===== config.mk =====
export PLATFORM = asap7
export DESIGN_NAME = alu_vec_sequencer
export DESIGN_NICKNAME = d
export VERILOG_FILES = /design/src/rtl/alu_vec_pkg.sv /design/src/rtl/alu_vec_lfsr.sv /design/src/rtl/alu_vec_sequencer.sv
export SDC_FILE = /design/constraint.sdc
export NUM_CORES = 1
export LEC_CHECK = 0
export BUFFER_PORTS_ARGS = -buffer_cell BUFx2_ASAP7_75t_R
export CELL_PAD_IN_SITES_DETAIL_PLACEMENT = 0
export CELL_PAD_IN_SITES_GLOBAL_PLACEMENT = 1
export CORE_UTILIZATION = 55
export CORNER = TC
export CTS_BUF_LIST = BUFx2_ASAP7_75t_R
export CTS_CLUSTER_DIAMETER = 10
export DETAILED_ROUTE_END_ITERATION = 12
export HOLD_SLACK_MARGIN = 10.0
export MAX_ROUTING_LAYER = M5
export PLACE_DENSITY_LB_ADDON = 0.1
export SLEW_MARGIN = 20
export SYNTH_ARGS = -nofsm -noshare
export SYNTH_HDL_FRONTEND = slang
export SYNTH_SLANG_ARGS = --single-unit

===== constraint.sdc =====
# times in ps, capacitances in fF
create_clock -name sys_clk -period 930 [get_ports sys_clk]
set_clock_uncertainty 5 [all_clocks]
set_input_delay 46.5 -clock sys_clk [delete_from_list [all_inputs] [get_ports sys_clk]]
set_output_delay 46.5 -clock sys_clk [all_outputs]
set_load 0.5 [all_outputs]

===== src/rtl/alu_vec_pkg.sv =====
// Shared types and helpers for the ALU vector sequencer and related harness stimulus blocks.
package alu_vec_pkg;

  typedef enum logic [2:0] {IDLE, DIR, GEN, ISSUE, WAIT, FIN} state_e;

  localparam logic [31:0] LFSR_TAPS = 32'h8020_0003;

  // One MISR fold: shift left with feedback parity, then absorb result and Zero flag.
  function automatic logic [31:0] misr_next(input logic [31:0] sig,
                                            input logic [31:0] res,
                                            input logic        zero,
                                            input int          width);
    logic [31:0] mask;
    logic [31:0] poly;
    logic [31:0] sh;
    mask = (width >= 32) ? 32'hFFFF_FFFF : ((32'd1 << width) - 32'd1);
    poly = LFSR_TAPS & mask;
    sh   = {sig[30:0], ^(sig & poly)};
    return (sh ^ res ^ {31'd0, zero}) & mask;
  endfunction

endpackage


===== src/rtl/alu_vec_lfsr.sv =====
// 32-bit right-shifting Galois LFSR with seed load and step; o_next is the value the next step commits.
module alu_vec_lfsr
  import alu_vec_pkg::*;
(
  input  logic        i_clk,
  input  logic        i_rst,
  input  logic [31:0] i_seed,
  input  logic        i_load,
  input  logic        i_step,
  output logic [31:0] o_next
);

  logic [31:0] r_state;
  logic [31:0] w_seed;

  // An all-zero state would lock the register up.
  assign w_seed = (i_seed == 32'd0) ? 32'd1 : i_seed;
  assign o_next = (r_state >> 1) ^ (r_state[0] ? LFSR_TAPS : 32'd0);

  always_ff @(posedge i_clk) begin
    if (i_rst)       r_state <= w_seed;
    else if (i_load) r_state <= w_seed;
    else if (i_step) r_state <= o_next;
  end

endmodule


===== src/rtl/alu_vec_sequencer.sv =====
// Plays a directed ALU vector table then a seeded random phase, folding results into a MISR.
module alu_vec_sequencer
  import alu_vec_pkg::*;
#(
  parameter int          WIDTH      = 32,
  parameter int          CTRL_W     = 4,
  parameter int          NUM_OPS    = 15,
  parameter int          DIR_DEPTH  = 16,
  parameter int          RAND_COUNT = 64,
  parameter int          TIMEOUT    = 15,
  parameter logic [31:0] LFSR_SEED  = 32'h0000_0001
)(
  input  logic                           sys_clk,
  input  logic                           sys_rst,
  input  logic                           tbl_we,
  input  logic [$clog2(DIR_DEPTH)-1:0]   tbl_addr,
  input  logic [CTRL_W+2*WIDTH-1:0]      tbl_data,
  input  logic                           start,
  input  logic [$clog2(DIR_DEPTH):0]     dir_len,
  input  logic [WIDTH-1:0]               exp_sig,
  output logic [CTRL_W-1:0]              alu_ctrl,
  output logic [WIDTH-1:0]               op_a,
  output logic [WIDTH-1:0]               op_b,
  output logic                           vec_valid,
  input  logic                           vec_ready,
  input  logic [WIDTH-1:0]               res,
  input  logic                           res_zero,
  input  logic                           res_valid,
  output logic                           busy,
  output logic                           done,
  output logic                           pass,
  output logic                           err_timeout,
  output logic [WIDTH-1:0]               signature,
  output logic [15:0]                    vec_count
);

  localparam int AW   = $clog2(DIR_DEPTH);
  localparam int TD_W = CTRL_W + 2*WIDTH;
  localparam int TW   = (TIMEOUT < 2) ? 1 : $clog2(TIMEOUT + 1);
  localparam int RCW  = (RAND_COUNT < 2) ? 1 : $clog2(RAND_COUNT + 1);
  localparam bit HAS_RAND = (RAND_COUNT > 0);

  state_e            r_state, w_state_nxt;
  logic [TD_W-1:0]   r_tbl [DIR_DEPTH];
  logic [AW:0]       r_dir_len, r_dir_idx, w_len_clamp;
  logic [RCW-1:0]    r_rand_idx;
  logic [1:0]        r_gen_step;
  logic [TW-1:0]     r_tmo;
  logic [WIDTH-1:0]  r_exp, r_sig, w_sig_nxt;
  logic [WIDTH-1:0]  r_a, r_b;
  logic [CTRL_W-1:0] r_ctrl;
  logic [15:0]       r_cnt;
  logic              r_done, r_pass, r_err;
  logic [31:0]       w_lfsr_nxt;
  logic [8:0]        w_rand_op;
  logic              w_start, w_dir_more, w_rand_more, w_tmo_hit, w_lfsr_step;

  assign w_start     = (r_state == IDLE) && start;
  assign w_len_clamp = (dir_len > (AW+1)'(DIR_DEPTH)) ? (AW+1)'(DIR_DEPTH) : dir_len;
  assign w_dir_more  = (r_dir_idx < r_dir_len);
  assign w_rand_more = (r_rand_idx < RCW'(RAND_COUNT));
  assign w_tmo_hit   = (r_state == WAIT) && !res_valid && (r_tmo == TW'(TIMEOUT));
  assign w_sig_nxt   = WIDTH'(misr_next(32'(r_sig), 32'(res), res_zero, WIDTH));
  assign w_rand_op   = {1'b0, w_lfsr_nxt[7:0]} % 9'(NUM_OPS);
  assign w_lfsr_step = (r_state == GEN);

  alu_vec_lfsr u_lfsr (
    .i_clk  (sys_clk),
    .i_rst  (sys_rst),
    .i_seed (LFSR_SEED),
    .i_load (w_start),
    .i_step (w_lfsr_step),
    .o_next (w_lfsr_nxt)
  );

  // Table has no reset; writes land only while idle, so a write alongside start is seen by the run.
  always_ff @(posedge sys_clk) begin
    if (tbl_we && r_state == IDLE) r_tbl[tbl_addr] <= tbl_data;
  end

  always_ff @(posedge sys_clk) begin
    if (sys_rst) r_state <= IDLE;
    else         r_state <= w_state_nxt;
  end

  always_comb begin
    w_state_nxt = r_state;
    case (r_state)
      IDLE:  if (start) begin
               if (w_len_clamp != '0) w_state_nxt = DIR;
               else if (HAS_RAND)     w_state_nxt = GEN;
               else                   w_state_nxt = FIN;
             end
      DIR:   w_state_nxt = ISSUE;
      GEN:   if (r_gen_step == 2'd2) w_state_nxt = ISSUE;
      ISSUE: if (vec_ready) w_state_nxt = WAIT;
      WAIT:  if (res_valid) begin
               if (w_dir_more)       w_state_nxt = DIR;
               else if (w_rand_more) w_state_nxt = GEN;
               else                  w_state_nxt = FIN;
             end else if (w_tmo_hit) w_state_nxt = FIN;
      FIN:   w_state_nxt = IDLE;
      default: w_state_nxt = IDLE;
    endcase
  end

  always_comb begin
    vec_valid = (r_state == ISSUE);
    busy      = (r_state inside {DIR, GEN, ISSUE, WAIT});
  end

  always_ff @(posedge sys_clk) begin
    if (sys_rst) begin
      r_dir_len  <= '0;
      r_dir_idx  <= '0;
      r_rand_idx <= '0;
      r_gen_step <= '0;
      r_tmo      <= '0;
      r_exp      <= '0;
      r_sig      <= '0;
      r_a        <= '0;
      r_b        <= '0;
      r_ctrl     <= '0;
      r_cnt      <= '0;
      r_done     <= 1'b0;
      r_pass     <= 1'b0;
      r_err      <= 1'b0;
    end else begin
      case (r_state)
        IDLE: if (start) begin
          r_dir_len  <= w_len_clamp;
          r_dir_idx  <= '0;
          r_rand_idx <= '0;
          r_gen_step <= '0;
          r_exp      <= exp_sig;
          r_sig      <= '0;
          r_cnt      <= '0;
          r_done     <= 1'b0;
          r_pass     <= 1'b0;
          r_err      <= 1'b0;
        end
        DIR: begin
          {r_ctrl, r_a, r_b} <= r_tbl[r_dir_idx[AW-1:0]];
          r_dir_idx          <= r_dir_idx + 1'b1;
        end
        // Each step consumes the freshly advanced LFSR word.
        GEN: begin
          case (r_gen_step)
            2'd0:    r_a <= w_lfsr_nxt[WIDTH-1:0];
            2'd1:    r_b <= w_lfsr_nxt[WIDTH-1:0];
            default: begin
              r_ctrl     <= CTRL_W'(w_rand_op);
              r_rand_idx <= r_rand_idx + 1'b1;
            end
          endcase
          r_gen_step <= (r_gen_step == 2'd2) ? 2'd0 : r_gen_step + 2'd1;
        end
        ISSUE: if (vec_ready) r_tmo <= TW'(1);
        WAIT: begin
          if (res_valid) begin
            r_sig <= w_sig_nxt;
            if (r_cnt != 16'hFFFF) r_cnt <= r_cnt + 16'd1;
          end else if (w_tmo_hit) begin
            r_err <= 1'b1;
          end else begin
            r_tmo <= r_tmo + 1'b1;
          end
        end
        FIN: begin
          r_done <= 1'b1;
          r_pass <= (r_sig == r_exp) && !r_err;
        end
        default: ;
      endcase
    end
  end

  assign alu_ctrl    = r_ctrl;
  assign op_a        = r_a;
  assign op_b        = r_b;
  assign done        = r_done;
  assign pass        = r_pass;
  assign err_timeout = r_err;
  assign signature   = r_sig;
  assign vec_count   = r_cnt;

endmodule

[After elaboration in Yosys (flattened, before gate mapping)]
Memories as Yosys holds them, arrays and structs flattened. A register that Yosys moved wholly into a read port is not among the register bits.
Index checks and enable logic that the tools add are counted.
Word-level totals
  bits in read-only memories: 0
  register bits after elaboration: 209
  bits of input ports: 148
  RAM bits: 1088
  memories kept: 1
  output and inout bits: 121
  word-level logic and storage cells: 130
  latch bits: 0
Operators by class
  reductions and logical operators: 33
  multiplexer cells: 46
  order comparisons: 3
  div/mod/pow operators: 1
  bitwise operators: 3
  eq/ne operators: 22
  shift-type cells: 0
  add/subtract/negate cells: 5
  multiply operators: 0
Memories
  r_tbl: words 16, bits a word 68, rd ports 1, clocked after memory_dff 1, write ports 1, line alu_vec_sequencer.sv:44  | logic [TD_W-1:0] r_tbl [DIR_DEPTH];
Operators by type and width (number)
  $pmux 32 s2: 3
  $mux 32: 5
  $mux 16: 3
  $eq 32x32->1: 1
  $pmux 16 s2: 1
  $reduce_xor 32->1: 1
  $xor 31x32->32: 1
  $xor 32x1->32: 1
  $xor 32x32->32: 1
  $mux 4: 6
  $mux 3: 7
  $ne 2x2->1 const B: 9
  $add 16x1->16 const B: 1
  $ne 16x16->1 const B: 1
  $pmux 4 s2: 2
  $reduce_and 4->1: 4
  $pmux 3 s5: 1
  $mux 7: 2
  $pmux 7 s2: 1
  $reduce_and 2->1: 7
  $reduce_bool 2->1: 6
  $mux 5: 2
  $pmux 5 s2: 1
  $mod 8x4->9 const B: 1
  other kinds (27): 45

[Logic depth before layout (Yosys ltp)]
Gate-level depths: netlist of the first run.
  depth in word-level cells: 6
  gate-level depth with buffers: 11
  depth with buffers taken out: 8

[Modules after synthesis]
From an unflattened synthesis of the first run, not the netlist that was laid out.
Unflattened totals
  cell total of the unflattened synthesis: 7134
  area, all modules: 893.871 sq um
By module, submodules not included
  alu_vec_sequencer: seq. area each 370.040 sq um, area each 868.822 sq um, times used 1, cells each 6915
  alu_vec_lfsr: seq. area each 9.331 sq um, area each 25.048 sq um, times used 1, cells each 219

[Least setup slack after synthesis of the first run]
No wires, ideal clock.
  path type: reg2reg
  start point: register r_cnt[0], in the netlist vec_count[0]
  end point: register r_cnt[13], in the netlist vec_count[13]
  buffers on the path: 0
  data required time: 919.9 ps
  clock period less this slack: 385.2 ps
  arrival: 375.1 ps
  cell stages (with the launch flop): 9
  library setup time: 5.1 ps
  path slack: 544.8 ps
  path through: DFFHQNx1 OR3x1 OR5x1 OR5x1 OAI21x1 OR3x2 OR2x2 XNOR2x2 AND2x4
Between the ends
  cells in the longest elaborated chain, start to end: 4
  elaborated cells between the ends (all ways): 7
  those cells by class: 1 x add/sub; 2 x eq/ne; 3 x mux; 1 x reduce/logical
RTL lines
  start, declared: line alu_vec_sequencer.sv:52  | logic [15:0] r_cnt;
  start signal, assigned: line alu_vec_sequencer.sv:162  | if (r_cnt != 16'hFFFF) r_cnt <= r_cnt + 16'd1;
  $add 16x1->16: line alu_vec_sequencer.sv:162
  $mux 16: line alu_vec_sequencer.sv:162
  $mux 16: line alu_vec_sequencer.sv:160  | if (res_valid) begin
  $pmux 16 s2: line alu_vec_sequencer.sv:129  | case (r_state)
Parallel ways exist; a longest one is shown, timed or not. The select of a mux whose other input is x is not followed.
A chain may end at the register's enable or synchronous reset.

==> results.sh, run 1 <==
export IMPL_p_sw_share_pct=31.92
export IMPL_drt_iter0_drc=1616
export IMPL_dr_wl_m3_um=10810
export IMPL_insertion_delay_ps=161
export IMPL_syn_cell_area_um2=871.9
export IMPL_multi_input_area_um2=430.2
export IMPL_tightest_slew_ps=297.9
export IMPL_netlist_instances=6861
export IMPL_drive_gt1_share_pct=36.55
export IMPL_p_clk_share_pct=11.9
export IMPL_rsz0062_at_grt="no"
export IMPL_hold_class="in2reg"
export IMPL_cts_tree="built"
export IMPL_wl_per_cell_um=2.733
export IMPL_outcome="complete, no violations"
export IMPL_register_area_um2=379.5
export IMPL_fin_ws_ps=313.7
export IMPL_powerDensity_mw_per_mm2=8161
export IMPL_num_rows=147
export IMPL_crit_fanout=94
export IMPL_cp_arrival_ps=757
export IMPL_final_min_clock_period_ps=616.3
export IMPL_numCtsBuffers=222
export IMPL_holdCritStartpoint="tbl_data[53]"
export IMPL_rr_worst_depth=9
export IMPL_r2r_end="op_b[1]"
export IMPL_clk_pin_slew_ps=27
export IMPL_syn_avg_cell_area_um2=0.1271
export IMPL_fin_area_um2=981.9
export IMPL_die_h_um=41.81
export IMPL_die_area_mm2=0.001748
export IMPL_clockBufferDepth=3
export IMPL_intPower_w=0.005455
export IMPL_ys_warn_count=1
export IMPL_endpoint_kind="flip-flop"
export IMPL_pwr_share_comb_pct=42.3
export IMPL_grt_overflow_total=0
export IMPL_place_congestion=0.6269
export IMPL_dr_pass1_iters=4
export IMPL_chipWidth_um=41.81
export IMPL_ioPinCount=269
export IMPL_ctsResizeCount=0
export IMPL_relSlewSlack_pct=6.907
export IMPL_grt_max_degree=145
export IMPL_syn_to_final_growth_pct=12.62
export IMPL_synthesis_nets=7009
export IMPL_peakVddDrop_v=0.002610
export IMPL_hold_viol_final=0
export IMPL_drc=0
export IMPL_cp_start_kind="flip-flop"
export IMPL_hold_depth=10
export IMPL_cts_root_buf="BUFx2"
export IMPL_num_vias=65840
export IMPL_drt_m2_wl_um=9008
export IMPL_fin_nets=8125
export IMPL_dpl_hpwl_um=12170
export IMPL_place_area_um2=866.7
export IMPL_ant_nets=0
export IMPL_max_freq_mhz=1623
export IMPL_fin_crit_sh_pct=66.27
export IMPL_p_switching_w=0.002558
export IMPL_via_per_inst=7.764
export IMPL_synth_cell_types=36
export IMPL_ctsHoldBuffers=1074
export IMPL_maxSlewViolCount=0
export IMPL_total_power_w=0.008014
export IMPL_initial_core_util_pct=55.27
export IMPL_grt_total_usage_pct=19.87
export IMPL_cts_sinks=1301
export IMPL_port_buffers=268
export IMPL_place_ws_ps=276.3
export IMPL_p_seq_share_pct=45.8
export IMPL_postRouteWirelength_um=23180
export IMPL_ys_seq_area_share_pct=43.51
export IMPL_wl_m4_um=2776
export IMPL_grt_pass1_wl_um=33570
export IMPL_insertedDiodeCount=0
export IMPL_critPathKind="reg2reg"
export IMPL_postCtsSetupRepairBufs=0
export IMPL_htree_levels=4
export IMPL_ys_ff_latch=1301
export IMPL_reg2reg_slack_ps=314
export IMPL_crit_required_ps=1071
export IMPL_total_leakage_power_nw=828.1
export IMPL_core_mm2=0.001577
export IMPL_max_cap_violations=0
export IMPL_setup_violations_final=0
export IMPL_grt_pass1_vias=57910
export IMPL_min_to="r_tbl[1][53]"
export IMPL_dp_cells=6956
export IMPL_fillCellCount=8439
export IMPL_finalSetupTns_ps=0
export IMPL_fin_cells=8480
-- cell families (layout without fill, tap and decap cells) --
family,after synthesis,count (layout),share of synthesized area (%)
xor+xnor,67,67,1.232
flops,1301,1301,43.51
fa+ha+maj,4,4,0.06020
compound gates,2437,2437,27.45
simple gates,2044,2044,20.60
buf+inv,1008,2259,7.146
-- power by group through the flow --
stage / sequential (W) / clock [W] / combinational (W)
global placement: 0.00374 / 0 / 0.00316
finish: 0.00367 / 0.000956 / 0.00339
global route: 0.00372 / 0.00102 / 0.00353
floorplan: 0.00369 / 0 / 0.00285
detailed placement: 0.00374 / 0 / 0.00317
CTS: 0.00367 / 0.000956 / 0.00333
-- worst max-delay path: stages (launching register included) --
cell,delay (ps)
DFFHQNx3,102
BUFx3,69
BUFx6f,66
OA211x2,80
OR3x1,30
OA211x2,38
OR3x1,40
AND3x1,23
AO21x1,21
AND2x2,20
-- metal layers --
| metal | track usage, % | part of all wire [%] | vias to the layer above |
|---|---|---|---|
| M4 | 4.650 | 12 | 593 |
| M6 | - | 0 | 0 |
| M3 | 30.30 | 47 | 4130 |
| M5 | 2.705 | 2.5 | 0 |
| M7 | - | 0 | - |
| M1 | - | - | 25240 |
| M2 | 37.00 | 39 | 35870 |
-- synth_stat cells --
master    number  area, um^2
AO22x1         7      0.9185
OA211x2      464       54.12
NOR2x1      1106       96.75
AND2x4         1      0.1458
OA22x2         3      0.4374
OR3x2          1      0.1021
OR4x1         13       1.327
NAND2x1      265       23.18
MAJx2          4      0.5249
AND4x1         8      0.8165
DFFHQNx1    1301       379.4
BUFx2        610       44.47
AOI22x1        2      0.2916
OAI21x1      243       28.34
AOI221x1       3      0.6124
AND5x1         1      0.1166
AOI21x1       16       1.866
AO21x1      1519       132.9
XOR2x2        25       4.010
BUFx5          1      0.1166
INVx1        391       17.10
AND3x1        53       4.636
OR5x1          8      0.9331
OA21x2       133       13.57
OAI22x1        7       1.021
AOI211x1       2      0.3499
AO221x1        4      0.5832
XNOR2x2       42       6.736
OR3x1        174       15.22
BUFx4          6      0.6124
NAND3x1        1      0.1604
OR2x2         13       1.137
AO211x2        3      0.6998
NOR3x1         1      0.1604
AO32x1        31       3.616
AND2x2       399       34.90
-- registers in the layout (all words and copies together) (netlist names), 7 cells and up, named ones only --
signal / cells
op_a: 32
vec_count: 16
signature: 32
u_lfsr.r_state: 32
r_rand_idx: 7
r_exp: 32
r_tbl: 1088
op_b: 32
-- through the flow --
step,hold WS (ps),util (%)
2_1_floorplan,49.70,-
3_3_place_gp,59.33,54.94
3_5_place_dp,60.73,54.94
4_1_cts,10.09,61.55
5_1_grt,10.05,62.25
6_report,38.35,62.25
-- how the worst max path moves through the flow --
stage / from / to / slack, ps
2_1_floorplan: vec_count[0] / vec_count[13] / 545
3_3_place_gp: flip-flop / op_b[1] / 279
3_5_place_dp: flip-flop / op_b[1] / 276
4_1_cts: flip-flop / op_b[1] / 265
5_1_grt: r_state[0] / op_a[0] / 327
6_report: flip-flop / op_b[1] / 314
-- final cells by class --
class                           count  share of cell area (%)
Tap cell                          368                   1.093
Inverter                          391                   1.760
Clock buffer                      343                   2.547
Clock inverter                     16                 0.09949
Multi-Input combinational cell   4552                   43.81
Sequential cell                  1301                   38.65
Timing Repair Buffer             1509                   12.04
-- cells in the final DEF (no fill, tap or decap), types with 31 or more instances in the layout --
cell type	instances
BUFx2	1763
OA211x2	464
AND2x2	399
AND3x1	53
AO21x1	1519
XNOR2x2	42
DFFHQNx1	1297
OR3x1	174
NOR2x1	1106
OAI21x1	243
OA21x2	133
INVx1	386
BUFx3	38
AO32x1	31
NAND2x1	265
Power figures use the tool's default switching activity.
==> run 2: changes to the inputs <==
- CORE_UTILIZATION: 55 -> 46
- clock period: 930 -> 562 ps (I/O delays scaled with it)
==> results.sh, run 2 (same netlist as run 1, synthesis figures left out) <==
export IMPL_maxSlewViolCount=0
export IMPL_numCtsBuffers=229
export IMPL_finalSetupTns_ps=0
export IMPL_dpl_hpwl_um=14150
export IMPL_final_cell_mix="BUFx2, AO21x1, DFFHQNx1"
export IMPL_dr_pass1_iters=5
export IMPL_num_vias=67690
export IMPL_hold_viol_final=0
export IMPL_chipWidth_um=45.54
export IMPL_outcome="complete, no violations"
export IMPL_via_per_inst=7.692
export IMPL_use_m4_pct=4.421
export IMPL_fin_nets=8378
export IMPL_finish_utilization_pct=53.50
export IMPL_cp_start_kind="flip-flop"
export IMPL_p_clk_share_pct=12.4
export IMPL_grt_max_degree=141
export IMPL_postRouteWirelength_um=25260
export IMPL_wl_m4_um=2694
export IMPL_drc=0
export IMPL_insertedDiodeCount=0
export IMPL_drive_gt1_share_pct=38.72
export IMPL_crit_fanout=43
export IMPL_final_min_clock_period_ps=540.9
export IMPL_powerDensity_mw_per_mm2=13420
export IMPL_core_mm2=0.001878
export IMPL_tightest_slew_ps=274.9
export IMPL_drt_m2_wl_um=10340
export IMPL_die_h_um=45.54
export IMPL_p_sw_share_pct=32.08
export IMPL_htree_levels=4
export IMPL_ant_nets=0
export IMPL_dr_wl_m3_um=11590
export IMPL_fin_hold_ws_ps=38.74
export IMPL_crit_required_ps=713
export IMPL_critPathKind="reg2reg"
export IMPL_die_area_mm2=0.002073
export IMPL_drt_iter0_drc=1361
export IMPL_pwr_share_comb_pct=42.5
export IMPL_m2_usage_pct=34.89
export IMPL_insertion_delay_ps=167
export IMPL_rsz0062_at_grt="no"
export IMPL_max_freq_mhz=1849
export IMPL_cts_tree="built"
export IMPL_final_common_cell="BUFx2"
export IMPL_port_buffers=268
export IMPL_peakVddDrop_v=0.004560
export IMPL_ioPinCount=269
export IMPL_max_cap_violations=0
export IMPL_cp_arrival_ps=692
export IMPL_ctsHoldBuffers=1328
export IMPL_total_power_w=0.01348
export IMPL_wl_per_cell_um=2.870
export IMPL_grt_util_m3_pct=27.66
export IMPL_total_leakage_power_nw=856.5
export IMPL_cts_root_buf="BUFx2"
export IMPL_syn_to_final_growth_pct=15.25
export IMPL_initial_core_util_pct=46.43
export IMPL_grt_pass1_wl_um=36330
export IMPL_grt_total_usage_pct=18.53
export IMPL_largest_register="r_tbl"
export IMPL_place_congestion=0.6147
export IMPL_setup_violations_final=0
export IMPL_grt_pass1_vias=59730
export IMPL_fin_crit_sh_pct=96.25
export IMPL_p_seq_share_pct=45.1
export IMPL_largest_register_ffs=1088
export IMPL_grt_overflow_total=0
export IMPL_relSlewSlack_pct=14.09
export IMPL_cts_sinks=1301
export IMPL_p_switching_w=0.004326
export IMPL_clk_pin_slew_ps=28
export IMPL_endpoint_kind="flip-flop"
export IMPL_hold_class="in2reg"
export IMPL_clockBufferDepth=3
export IMPL_intPower_w=0.009158
export IMPL_postCtsSetupRepairBufs=0
export IMPL_num_rows=160
export IMPL_busiest_layer="M2"
==> run 2: changes by cell type in the layout (fill, tap and decap cells not counted), moves of 3 or more <==
cell / previous run / this run
BUFx2: 1763 / 1990
BUFx10: 11 / 19
INVx2: 15 / 29
BUFx24: 9 / 5
BUFx3: 38 / 53
BUFx16f: 4 / 0
BUFx6f: 27 / 51
INVx4: 4 / 7
==> run 2: metal layers <==
metal  share of wire [%]  vias up
M1                     -    25780
M2                    41    37540
M3                    46     3789
M4                    11      578
M5                   2.5        0
M6                     0        0
M7                     0        -
==> run 2: cell type report <==
cell class | count | area [um^2]
flip-flops and latches | 1301 | 379.5
repair buffers | 1755 | 137.3
well taps | 401 | 11.69
multi-input cells | 4552 | 430.2
inverters | 391 | 17.29
fillers | 10140 | 873.1
clock buffers | 367 | 26.75
clock inverters | 33 | 2.041
==> run 2: worst max-delay path, stage by stage, from the launching register on <==
cell,delay (ps)
DFFHQNx1,98
AND4x1,81
AND3x1,35
BUFx2,22
AND2x2,20
BUFx2,23
BUFx6f,24
BUFx2,111
NOR2x1,31
AO21x1,28
BUFx2,20
==> run 2: power by group through the flow <==
stage / Combinational, W / Sequential, W / Clock (W)
after global routing: 0.00599 / 0.00616 / 0.00180
after global placement: 0.00528 / 0.00621 / 0
after CTS: 0.00568 / 0.00608 / 0.00169
after detailed placement: 0.00530 / 0.00620 / 0
final: 0.00573 / 0.00608 / 0.00168
after floorplan: 0.00472 / 0.00611 / 0
==> run 2: worst paths after layout <==
kind,start,endpoint,slack [ps],cells after the start
max,r_state[2],r_tbl[0][61],21,10
min,tbl_addr[0],r_tbl[3][27],39,10
max reg2reg,r_state[2],r_tbl[0][61],21,10
min reg2reg,r_rand_idx[5],r_rand_idx[5],61,2
==> run 2: through the flow <==
step	setup WS, ps	area [um^2]	instances
after global placement	112.3	875.0	7038
after global routing	13.30	1005	8800
after CTS	36.65	1001	8766
final	21.10	1005	8800
after floorplan	176.8	871.9	6861
after detailed placement	115.5	875.0	7038
==> run 3: changes to the inputs <==
- SETUP_SLACK_MARGIN: not set -> 50.0
==> results.sh, run 3 (same netlist as run 1, synthesis figures left out) <==
export IMPL_cts_sinks=1301
export IMPL_grt_total_usage_pct=18.59
export IMPL_htree_levels=4
export IMPL_largest_register_ffs=1088
export IMPL_place_congestion=0.6147
export IMPL_grt_pass1_vias=59730
export IMPL_hold_viol_final=0
export IMPL_initial_core_util_pct=46.43
export IMPL_core_mm2=0.001878
export IMPL_hold_class="in2reg"
export IMPL_fin_nets=8348
export IMPL_dpl_hpwl_um=14150
export IMPL_critPathKind="reg2reg"
export IMPL_num_vias=67410
export IMPL_final_cell_mix="BUFx2, AO21x1, DFFHQNx1"
export IMPL_fin_crit_sh_pct=88.45
export IMPL_maxSlewViolCount=0
export IMPL_wl_per_cell_um=2.882
export IMPL_die_h_um=45.54
export IMPL_drive_gt1_share_pct=38.54
export IMPL_relSlewSlack_pct=10.57
export IMPL_clk_pin_slew_ps=26
export IMPL_cts_tree="built"
export IMPL_final_min_clock_period_ps=497.1
export IMPL_tightest_slew_ps=286.2
export IMPL_insertedDiodeCount=0
export IMPL_busiest_layer="M2"
export IMPL_dr_pass1_iters=4
export IMPL_endpoint_kind="flip-flop"
export IMPL_outcome="complete, no violations"
export IMPL_peakVddDrop_v=0.004558
export IMPL_rsz0062_at_grt="no"
export IMPL_grt_max_degree=141
export IMPL_final_common_cell="BUFx2"
export IMPL_port_buffers=268
export IMPL_cp_start_kind="flip-flop"
export IMPL_syn_to_final_growth_pct=15.00
export IMPL_via_per_inst=7.687
export IMPL_max_cap_violations=0
export IMPL_use_m4_pct=4.355
export IMPL_drc=0
export IMPL_dp_cells=7038
export IMPL_grt_overflow_total=0
export IMPL_m2_usage_pct=34.96
export IMPL_grt_pass1_wl_um=36420
export IMPL_max_freq_mhz=2012
export IMPL_postCtsSetupRepairBufs=0
export IMPL_num_rows=160
export IMPL_finalSetupTns_ps=0
export IMPL_setup_violations_final=0
export IMPL_powerDensity_mw_per_mm2=13380
export IMPL_crit_required_ps=710
export IMPL_total_leakage_power_nw=853.2
export IMPL_die_area_mm2=0.002073
export IMPL_largest_register="r_tbl"
export IMPL_chipWidth_um=45.54
export IMPL_insertion_delay_ps=168
export IMPL_ioPinCount=269
export IMPL_crit_fanout=60
export IMPL_ant_nets=0
export IMPL_grt_util_m3_pct=27.63
export IMPL_numCtsBuffers=229
export IMPL_fin_cells=8770
export IMPL_postRouteWirelength_um=25280
export IMPL_cp_arrival_ps=645
export IMPL_drt_iter0_drc=1384
export IMPL_clockBufferDepth=3
export IMPL_cts_root_buf="BUFx2"
[run 3: cell types whose count changed in the layout (fill, tap and decap cells not counted), sizes merged]
| cell | delta |
|---|---|
| BUF | -30 |
[run 3: where the power goes]
group          internal, W  switching (W)
registers          0.00516       0.000919
logic              0.00330        0.00236
clock network     0.000655        0.00102
[run 3: cell type report]
cell class,count,area [um^2]
well taps,401,11.69
multi-input cells,4552,430.2
flip-flops and latches,1301,379.5
clock inverters,33,2.041
inverters,391,17.29
repair buffers,1725,135.1
fillers,10140,875.3
clock buffers,367,26.75
[run 3: path summary, 6_finish.rpt]
path | startpoint | endpoint | slack, ps | cells past startpoint
min reg2reg | r_rand_idx[5] | r_rand_idx[5] | 60 | 2
max | flip-flop | op_b[0] | 65 | 9
min | tbl_addr[0] | r_tbl[3][27] | 39 | 10
max reg2reg | flip-flop | op_b[0] | 65 | 9
[run 3: worst max-delay path, cell delays in order (launching register included)]
cell	delay, ps
DFFHQNx3	91
BUFx6f	39
BUFx24	51
OA211x2	74
OR3x1	29
OA211x2	41
OR3x1	32
AND3x1	19
AO21x1	22
AND2x2	19
[run 3: layer usage]
metal / part of all wire, % / wire length (um) / up-vias
M2: 41 / 10310 / 37170
M7: 0 / 0 / -
M4: 11 / 2719 / 641
M1: - / - / 25720
M3: 46 / 11540 / 3883
M5: 2.8 / 710 / 0
M6: 0 / 0 / 0
[run 3: stage by stage]
stage | area (um^2) | utilization (%) | setup WS (ps) | power [W] | hold WS (ps)
after floorplan | 871.9 | - | 176.8 | 0.01082 | 31.30
after global placement | 875.0 | 46.59 | 112.3 | 0.01149 | 59.38
after detailed placement | 875.0 | 46.59 | 115.5 | 0.01150 | 59.44
after CTS | 998.7 | 53.18 | 50.85 | 0.01338 | 10.88
after global routing | 1003 | 53.39 | 58.42 | 0.01388 | 9.922
final | 1003 | 53.39 | 64.90 | 0.01342 | 38.98
[run 3: repair_timing]
item | 4_1_cts | 5_1_grt
hold buffers | 1299 | 29
endpoints found under the setup margin | 0 | 40
hold endpoints to repair | 1272 | 165
